$ cat config.mk
export PLATFORM = ihp-sg13g2
export DESIGN_NAME = exc_vector_seq_flat
export DESIGN_NICKNAME = d
export VERILOG_FILES = /design/src/rtl/exc_vector_seq_if.sv /design/src/rtl/exc_vector_seq.sv /design/src/flat_wrapper.sv
export SDC_FILE = /design/constraint.sdc
export NUM_CORES = 1
export LEC_CHECK = 0
export BUFFER_PORTS_ARGS = -buffer_cell sg13g2_buf_2
export CORE_AREA = 30 30 191 114
export CTS_BUF_LIST = sg13g2_buf_8
export DETAILED_ROUTE_END_ITERATION = 16
export DIE_AREA = 0 0 221 144
export GPL_ROUTABILITY_DRIVEN = 0
export GPL_TIMING_DRIVEN = 0
export PLACE_DENSITY = 0.77
export SLEW_MARGIN = 15
export SYNTH_ARGS = -nofsm -noshare
export SYNTH_HDL_FRONTEND = slang
export SYNTH_SLANG_ARGS = --single-unit
export TNS_END_PERCENT = 30
$ cat constraint.sdc
create_clock -name clk -period 3 [get_ports clk]
set_clock_uncertainty 0.2 [all_clocks]
set_input_delay 0.45 -clock clk [delete_from_list [all_inputs] [get_ports clk]]
set_output_delay 0.45 -clock clk [all_outputs]
set_load 0.01 [all_outputs]
$ cat src/rtl/exc_vector_seq_if.sv
// Bus between the exception sequencer and the core datapath/control.
// The control side raises exception requests and supplies PC and memory
// data; the sequencer drives the EPC/PC write strobes, memory read and
// PC-mux selector.
interface exc_vector_seq_if;
    logic        exc_opcode;
    logic        exc_div0;
    logic        exc_ovf;
    logic [31:0] pc_cur;
    logic [7:0]  mem_byte;

    logic        busy;
    logic        done;
    logic [1:0]  cause;
    logic        epc_wr;
    logic [31:0] epc_data;
    logic        mem_rd;
    logic [31:0] mem_addr;
    logic        pc_wr;
    logic [2:0]  pc_src_sel;
    logic [31:0] handler_addr;

    // Core side: raises requests, consumes the sequencer strobes.
    modport master (
        output exc_opcode, exc_div0, exc_ovf, pc_cur, mem_byte,
        input  busy, done, cause, epc_wr, epc_data, mem_rd, mem_addr,
               pc_wr, pc_src_sel, handler_addr
    );

    // Sequencer side.
    modport slave (
        input  exc_opcode, exc_div0, exc_ovf, pc_cur, mem_byte,
        output busy, done, cause, epc_wr, epc_data, mem_rd, mem_addr,
               pc_wr, pc_src_sel, handler_addr
    );
endinterface

$ cat src/rtl/exc_vector_seq.sv
// Multicycle exception sequencer.
// On an accepted exception it writes PC-4 into EPC, reads the handler byte
// from the cause's fixed vector address, and loads the zero-extended byte
// into PC through the memory-data leg of the PC mux. The main control FSM
// stalls while busy is high. Every output is either a register or a decode
// of the state register, so no input reaches an output combinationally.
module exc_vector_seq #(
    parameter logic [31:0] VEC_OPCODE = 32'd253,
    parameter logic [31:0] VEC_OVF    = 32'd254,
    parameter logic [31:0] VEC_DIV0   = 32'd255,
    // Wait cycles between the read request and data capture, 1..15.
    parameter int unsigned MEM_WAIT   = 2,
    parameter logic [2:0]  SEL_MEM    = 3'b101
) (
    input  logic              clk,
    input  logic              reset,
    exc_vector_seq_if.slave   bus
);

    typedef enum logic [2:0] {
        S_IDLE     = 3'd0,
        S_SAVE_EPC = 3'd1,
        S_MEM_RD   = 3'd2,
        S_MEM_WAIT = 3'd3,
        S_LOAD_PC  = 3'd4,
        S_DONE     = 3'd5
    } state_t;

    localparam logic [1:0] CAUSE_NONE   = 2'b00;
    localparam logic [1:0] CAUSE_OPCODE = 2'b01;
    localparam logic [1:0] CAUSE_DIV0   = 2'b10;
    localparam logic [1:0] CAUSE_OVF    = 2'b11;

    // The counter is preloaded with MEM_WAIT-1 so the capture happens on the
    // MEM_WAIT-th cycle spent in S_MEM_WAIT.
    localparam logic [3:0] WAIT_LOAD = 4'(MEM_WAIT - 1);

    state_t      state;
    state_t      state_nxt;

    logic [31:0] pc_lat;
    logic [31:0] vec_lat;
    logic [1:0]  cause_lat;
    logic [31:0] handler_lat;
    logic [3:0]  wait_cnt;

    logic        req_any;
    logic [1:0]  req_cause;
    logic [31:0] req_vec;
    logic        wait_last;

    // Priority encode the raw requests: opcode > div0 > overflow.
    always_comb begin
        req_any   = bus.exc_opcode | bus.exc_div0 | bus.exc_ovf;
        req_cause = CAUSE_NONE;
        req_vec   = 32'd0;
        if (bus.exc_opcode) begin
            req_cause = CAUSE_OPCODE;
            req_vec   = VEC_OPCODE;
        end else if (bus.exc_div0) begin
            req_cause = CAUSE_DIV0;
            req_vec   = VEC_DIV0;
        end else if (bus.exc_ovf) begin
            req_cause = CAUSE_OVF;
            req_vec   = VEC_OVF;
        end
    end

    assign wait_last = (wait_cnt == 4'd0);

    // State register; reset wins over any sequence in progress.
    always_ff @(posedge clk) begin
        if (!reset) begin
            state <= S_IDLE;
        end else begin
            state <= state_nxt;
        end
    end

    // Next-state decode; requests are only looked at in S_IDLE.
    always_comb begin
        state_nxt = state;
        case (state)
            S_IDLE: begin
                if (req_any) begin
                    state_nxt = S_SAVE_EPC;
                end
            end
            S_SAVE_EPC: state_nxt = S_MEM_RD;
            S_MEM_RD:   state_nxt = S_MEM_WAIT;
            S_MEM_WAIT: begin
                if (wait_last) begin
                    state_nxt = S_LOAD_PC;
                end
            end
            S_LOAD_PC:  state_nxt = S_DONE;
            S_DONE:     state_nxt = S_IDLE;
            default:    state_nxt = S_IDLE;
        endcase
    end

    // Latches taken on acceptance, the memory wait counter and the handler
    // capture. Cause and handler hold until the next accepted exception.
    always_ff @(posedge clk) begin
        if (!reset) begin
            pc_lat      <= 32'd0;
            vec_lat     <= 32'd0;
            cause_lat   <= CAUSE_NONE;
            handler_lat <= 32'd0;
            wait_cnt    <= 4'd0;
        end else begin
            case (state)
                S_IDLE: begin
                    if (req_any) begin
                        pc_lat    <= bus.pc_cur;
                        vec_lat   <= req_vec;
                        cause_lat <= req_cause;
                    end
                end
                S_MEM_RD: begin
                    wait_cnt <= WAIT_LOAD;
                end
                S_MEM_WAIT: begin
                    if (wait_last) begin
                        handler_lat <= {24'd0, bus.mem_byte};
                    end else begin
                        wait_cnt <= wait_cnt - 4'd1;
                    end
                end
                default: begin
                end
            endcase
        end
    end

    // Output decode from the state register and the latched values only.
    always_comb begin
        bus.busy         = (state != S_IDLE);
        bus.done         = (state == S_DONE);
        bus.epc_wr       = (state == S_SAVE_EPC);
        bus.mem_rd       = (state == S_MEM_RD);
        bus.pc_wr        = (state == S_LOAD_PC);
        bus.cause        = cause_lat;
        bus.handler_addr = handler_lat;
        bus.epc_data     = 32'd0;
        bus.mem_addr     = 32'd0;
        bus.pc_src_sel   = 3'b000;
        case (state)
            S_SAVE_EPC: begin
                // Modulo-2^32 subtraction: a PC of 0 yields 32'hFFFF_FFFC.
                bus.epc_data = pc_lat - 32'd4;
            end
            S_MEM_RD, S_MEM_WAIT: begin
                bus.mem_addr = vec_lat;
            end
            S_LOAD_PC: begin
                bus.mem_addr   = vec_lat;
                bus.pc_src_sel = SEL_MEM;
            end
            default: begin
            end
        endcase
    end

endmodule

$ cat src/flat_wrapper.sv
// flat-port wrapper written by rule: the top's interface ports become plain ports
module exc_vector_seq_flat 
#(
    parameter logic [31:0] VEC_OPCODE = 32'd253,
    parameter logic [31:0] VEC_OVF    = 32'd254,
    parameter logic [31:0] VEC_DIV0   = 32'd255,
                                                                    
    parameter int unsigned MEM_WAIT   = 2,
    parameter logic [2:0]  SEL_MEM    = 3'b101
)
  (clk, reset, bus_exc_opcode, bus_exc_div0, bus_exc_ovf, bus_pc_cur, bus_mem_byte, bus_busy, bus_done, bus_cause, bus_epc_wr, bus_epc_data, bus_mem_rd, bus_mem_addr, bus_pc_wr, bus_pc_src_sel, bus_handler_addr);
  exc_vector_seq_if bus_i ();
  input  logic clk;
  input  logic reset;
  input wire logic [$bits(bus_i.exc_opcode)-1:0] bus_exc_opcode;
  input wire logic [$bits(bus_i.exc_div0)-1:0] bus_exc_div0;
  input wire logic [$bits(bus_i.exc_ovf)-1:0] bus_exc_ovf;
  input wire logic [$bits(bus_i.pc_cur)-1:0] bus_pc_cur;
  input wire logic [$bits(bus_i.mem_byte)-1:0] bus_mem_byte;
  output wire logic [$bits(bus_i.busy)-1:0] bus_busy;
  output wire logic [$bits(bus_i.done)-1:0] bus_done;
  output wire logic [$bits(bus_i.cause)-1:0] bus_cause;
  output wire logic [$bits(bus_i.epc_wr)-1:0] bus_epc_wr;
  output wire logic [$bits(bus_i.epc_data)-1:0] bus_epc_data;
  output wire logic [$bits(bus_i.mem_rd)-1:0] bus_mem_rd;
  output wire logic [$bits(bus_i.mem_addr)-1:0] bus_mem_addr;
  output wire logic [$bits(bus_i.pc_wr)-1:0] bus_pc_wr;
  output wire logic [$bits(bus_i.pc_src_sel)-1:0] bus_pc_src_sel;
  output wire logic [$bits(bus_i.handler_addr)-1:0] bus_handler_addr;
  assign bus_i.exc_opcode = bus_exc_opcode;
  assign bus_i.exc_div0 = bus_exc_div0;
  assign bus_i.exc_ovf = bus_exc_ovf;
  assign bus_i.pc_cur = bus_pc_cur;
  assign bus_i.mem_byte = bus_mem_byte;
  assign bus_busy = bus_i.busy;
  assign bus_done = bus_i.done;
  assign bus_cause = bus_i.cause;
  assign bus_epc_wr = bus_i.epc_wr;
  assign bus_epc_data = bus_i.epc_data;
  assign bus_mem_rd = bus_i.mem_rd;
  assign bus_mem_addr = bus_i.mem_addr;
  assign bus_pc_wr = bus_i.pc_wr;
  assign bus_pc_src_sel = bus_i.pc_src_sel;
  assign bus_handler_addr = bus_i.handler_addr;
  exc_vector_seq #(.VEC_OPCODE(VEC_OPCODE), .VEC_OVF(VEC_OVF), .VEC_DIV0(VEC_DIV0), .MEM_WAIT(MEM_WAIT), .SEL_MEM(SEL_MEM)) u_core (.clk(clk), .reset(reset), .bus(bus_i));
endmodule
Word-level counts from Yosys, hierarchy flattened
Index checks and enable logic that the tools add are counted.
{"block": "word_totals", "reg_bits": 81, "output_inout_bits": 106, "elab_cells": 41}
{"block": "op_classes", "bitwise_logic": 2, "mux": 14, "add_sub_neg": 2, "reduce_logical": 9, "n_eq_ne": 8}
{"cell": "32-bit 2-to-1 mux", "count": 4}
{"cell": "32-bit by 3-bit subtractor with 32-bit output (second input constant)", "count": 1}
{"cell": "3-bit case mux with 5 select lines", "count": 1}
{"cell": "3-bit 2-to-1 mux", "count": 3}
{"cell": "8-bit 2-to-1 mux", "count": 1}
{"cell": "4-bit case mux with 2 select lines", "count": 1}
{"cell": "2-bit AND reduction", "count": 4}
{"cell": "3-bit by 2-bit == test with 1-bit output (second input constant)", "count": 2}
{"cell": "3-bit == test (second input constant)", "count": 2}
{"cell": "2-bit 2-to-1 mux", "count": 3}
{"cell": "4-bit logical NOT", "count": 1}
{"cell": "4-bit 2-to-1 mux", "count": 1}
{"cell": "2-bit by 1-bit inequality test with 1-bit output (second input constant)", "count": 2}
{"cell": "4-bit by 1-bit subtractor with 4-bit output (second input constant)", "count": 1}
{"cell": "3-bit by 1-bit == test with 1-bit output (second input constant)", "count": 1}
{"cell": "3-bit logical NOT", "count": 1}
{"cell": "3-bit nonzero test", "count": 1}
{"cell": "3-bit OR reduction", "count": 1}
{"cell": "2-bit inequality test (second input constant)", "count": 1}
{"cell": "1-bit bitwise OR", "count": 2}
{"cell": "2-bit nonzero test", "count": 1}

Longest topological paths before layout
{"block": "depth", "word_depth": 4, "ltp_mapped": 7, "mapped_depth_nobuf": 5}

Worst setup path after synthesis
No wires, ideal clock.
{"block": "synth_path", "path_kind": "register -> output", "startpoint": "reg u_core.pc_lat[2]", "endpoint": "out bus_epc_data[19]", "path_slack_ps": 1180, "t_arrival_ps": 1170, "path_buffers": 0, "path_stages_with_launch": 6, "t_required_ps": 2350, "path_cell_list": "dfrbpq_1 or4_2 nor3_1 nand4_1 xor2_1 nor2_1"}
{"block": "synth_via", "elab_chain_len": 2}
{"element": "from (decl)", "line_no": "exc_vector_seq.sv:41", "source": "logic [31:0] pc_lat;"}
{"element": "from (signal assigned)", "line_no": "exc_vector_seq.sv:115", "source": "pc_lat <= bus.pc_cur;"}
{"element": "32-bit by 3-bit subtractor with 32-bit output", "line_no": "exc_vector_seq.sv:151", "source": "bus.epc_data = pc_lat - 32'd4;"}
{"element": "32-bit 2-to-1 mux", "line_no": "exc_vector_seq.sv:148", "source": "case (state)"}
{"element": "to (decl)", "line_no": "flat_wrapper.sv:24", "source": "output wire logic [$bits(bus_i.epc_data)-1:0] bus_epc_data;"}
No other way between the ends.

Final worst setup path
{"block": "layout_path", "startpoint": "reg u_core.pc_lat[2]", "endpoint": "out bus_epc_data[31]"}
Same word-level chain as after synthesis.

==> flow_summary_export.csv <==
group,metric,value,unit
run_status,outcome,"finished, final reports clean",
synth,synthesis.area,5720,um^2
floorplanning,num_rows,22,
timing,min_period,2450,ps
routing,wirelength,17.4,mm
clock_network,tritoncts,"built",
power_and_ir_drop,irDropWorstVdd,0.00627,V
floorplanning,die_area,31800,um^2
routing,postRouteAntennaNets,0,
clock_network,cts_setup_buffers,0,
critical_path,path_buf_inv,1,
timing,maxSlewHeadroom,82.7,%
synth,synthCells,422,
synth,synth_largest_area_cell,"dfrbpq_1",
routing,firstDrtPassIters,4,
routing,via_per_inst,5.00,
floorplanning,initial_core_util,42.9,%
synth,yosysMostFrequentCell,"buf_1",
timing,drv_fanout,0,
cells_and_area,multi_input_area,2570,um^2
clock_network,insertion_delay,180,ps
synth,synth-simple-area-share,22.5,%
run,cap_violations,0,
min_path,hold_class,"reg -> reg",
critical_path,cp_cell_sequence,"nor4_2 -> nand4_1 -> or4_1 -> o21ai_1 -> a21oi_1 -> buf_2",
clock_network,cts_sinks,51,
clock_network,clockBufferDepth,2,
clock_network,numCtsBuffers,9,
clock_network,cts-root-buf,"buf_8",
synth,synth_area_leaders,"dfrbpq_1, a21oi_1, buf_1, o21ai_1, nand2_1",
synth,syn_area_per_cell,13.6,um^2
floorplanning,die_y,144,um
timing,fmax,409,MHz
clock_network,h-tree-depth,3,
global_routing,metal3_usage,12.0,%
routing,vias,3281,
synth,ys_ff_latch,51,
synth,synth_commonest_cells,"buf_1, a21oi_1, o21ai_1",
critical_path,crit_arrival,1800,ps
routing,wl_per_cell,26.5,um
timing,fin_tns_setup,0,ps
global_routing,grt_pass1_wl,24.6,mm
power_and_ir_drop,finalPower,1830,uW
cells_and_area,antenna_cells,0,
critical_path,crit_type,"reg -> out",
critical_path,required,2350,ps
clock_network,clk_pin_slew_worst_paths,30,ps
timing,fin_crit_sh,81.5,%
synth,yosysWarnings,1,
place,port_buffers,101,
floorplanning,tapCellCount,0,
synth,synth.top_cell.area_share,43.6,%
floorplanning,die_width,221,um
synth,muxShareOfSynthArea,0,%
timing,drv_slew,0,
critical_path,critPathSlowestCell,"nand4_1",
critical_path,cpPeakStageDelay,410,ps
clock_network,ctsHoldBuffers,0,
global_routing,use_metal2,16.4,%
routing,post-route-drc-count,0,
floorplanning,pin_count,151,
timing,fin_ws,554,ps
cells_and_area,n_fill_cell,810,
critical_path,path_max_fanout,7,
timing,hold_viol_final,0,
floorplanning,fp.coreArea,13300,um^2
global_routing,grt_max_degree,9,
critical_path,start_kind,"flop",
synth,synth_comb_area_leader,"simple AND/OR/NAND/NOR gates",
cells_and_area,area_delta_synth_final,35.3,%
timing,tightest_slew,433,ps
power_and_ir_drop,p_per_area,236,nW/um^2
place,dp_hpwl,15.1,mm
global_routing,grt_pass1_vias,3347,
cells_and_area,post-route-util,58.1,%
cells_and_area,drive_above_1_share,18.6,%
global_routing,antenna_found_initial,0,
clock_network,cts_resized,0,
critical_path,crit_family,"simple AND/OR/NAND/NOR gates",
power_and_ir_drop,cellLeakagePower,0.374,uW
synth,yosys_most_used_dff,"dfrbpq_1",
global_routing,gr-total-overflow,0,
global_routing,grt_util_metal4,0,%
timing,setup_violations,0,
global_routing,gr-max-usage-layer,"Metal2",
synth,synth-xor-area-share,2.79,%
synth,ys_seq_area_share,43.6,%
critical_path,end_kind,"output pin",
routing,drt_iter0_drc,160,
timing,whs,109,ps
synth,synth_compound_area_share,19.6,%
cells_and_area,nets,698,
global_routing,track_usage,7.00,%
cells_and_area,area.sequential,2500,um^2
timing,rsz0062_at_grt,"no",
place,pre_cts_slack,793,ps
synth,yosysUniqueCellTypes,31,
## placed cells by master (no fill, tap or decap), drive strengths merged
master and n:
nand3 4, nor4 8, or3 2, or2 6, nor2b 5, a221oi 3
and2 8, nor2 33, o21ai 55, a21oi 60, tiehi 51, inv 14
buf 211, or4 3, nor3 9, and3 2, nand2 50, a22oi 1
xnor2 4, nand3b 1, dfrbpq 51, nand4 4, xor2 7, tielo 49
nand2b 13, a21o 2
## cell type report
type | count | share of cell area, %
multi-input cells | 280 | 33.2
flip-flops and latches | 51 | 32.3
repair buffers | 122 | 13.8
tie cells | 100 | 9.37
plain buffers | 80 | 7.64
clock buffers | 9 | 2.74
inverters | 9 | 0.656
clock inverters | 5 | 0.351
## worst reg2reg max path: stages, from the launching register on
cell      delay, ps
dfrbpq_1        170
buf_1            70
buf_1           140
nor3_2          230
inv_2           140
nor2_1          240
buf_2           170
buf_1           180
nand2_1         100
a21oi_1          90
## power by group
part	switching (uW)	internal (uW)	total (uW)
logic	241	154	395
clock network	175	226	401
registers	37.3	992	1030
total	453	1370	1830
## worst paths after layout
path | end | from | slack [ps] | depth (start not counted)
min | u_core.bus.handler_addr[3] | u_core.bus.handler_addr[3] | 110 | 2
max reg2reg | u_core.pc_lat[24] | u_core.state[2] | 1140 | 9
max | bus_epc_data[31] | u_core.pc_lat[2] | 550 | 6
min reg2reg | u_core.bus.handler_addr[3] | u_core.bus.handler_addr[3] | 110 | 2
## per-stage QoR
step | cells | cell area [um^2]
after floorplan | 520 | 6440
after global placement | 621 | 7350
after detailed placement | 642 | 7500
after CTS | 656 | 7740
after global routing | 656 | 7740
final | 656 | 7740
## sequential cells by signal, indices dropped and copies added (netlist names)
signal / cells
u_core.pc_lat: 32
u_core.bus.handler_addr: 8
u_core.wait_cnt: 4
u_core.state: 3
u_core.vec_lat: 3
u_core.bus.cause: 1
## kinds of logic (layout without fill, tap and decap cells)
family                 after synthesis  in the layout
AND/OR/NAND/NOR                    148            148
AO/OA/AOI/OAI                      121            121
buffers and inverters               89            225
flip-flops                          51             51
XOR/XNOR                            11             11
other                                2            100
## layer usage
metal   vias to the layer above  wire (um)
Metal1                     1778          -
Metal2                     1455       9100
Metal3                       48       8030
Metal4                        0        282
Metal5                        -          0
Note: power is estimated with default switching activity, not from simulation.
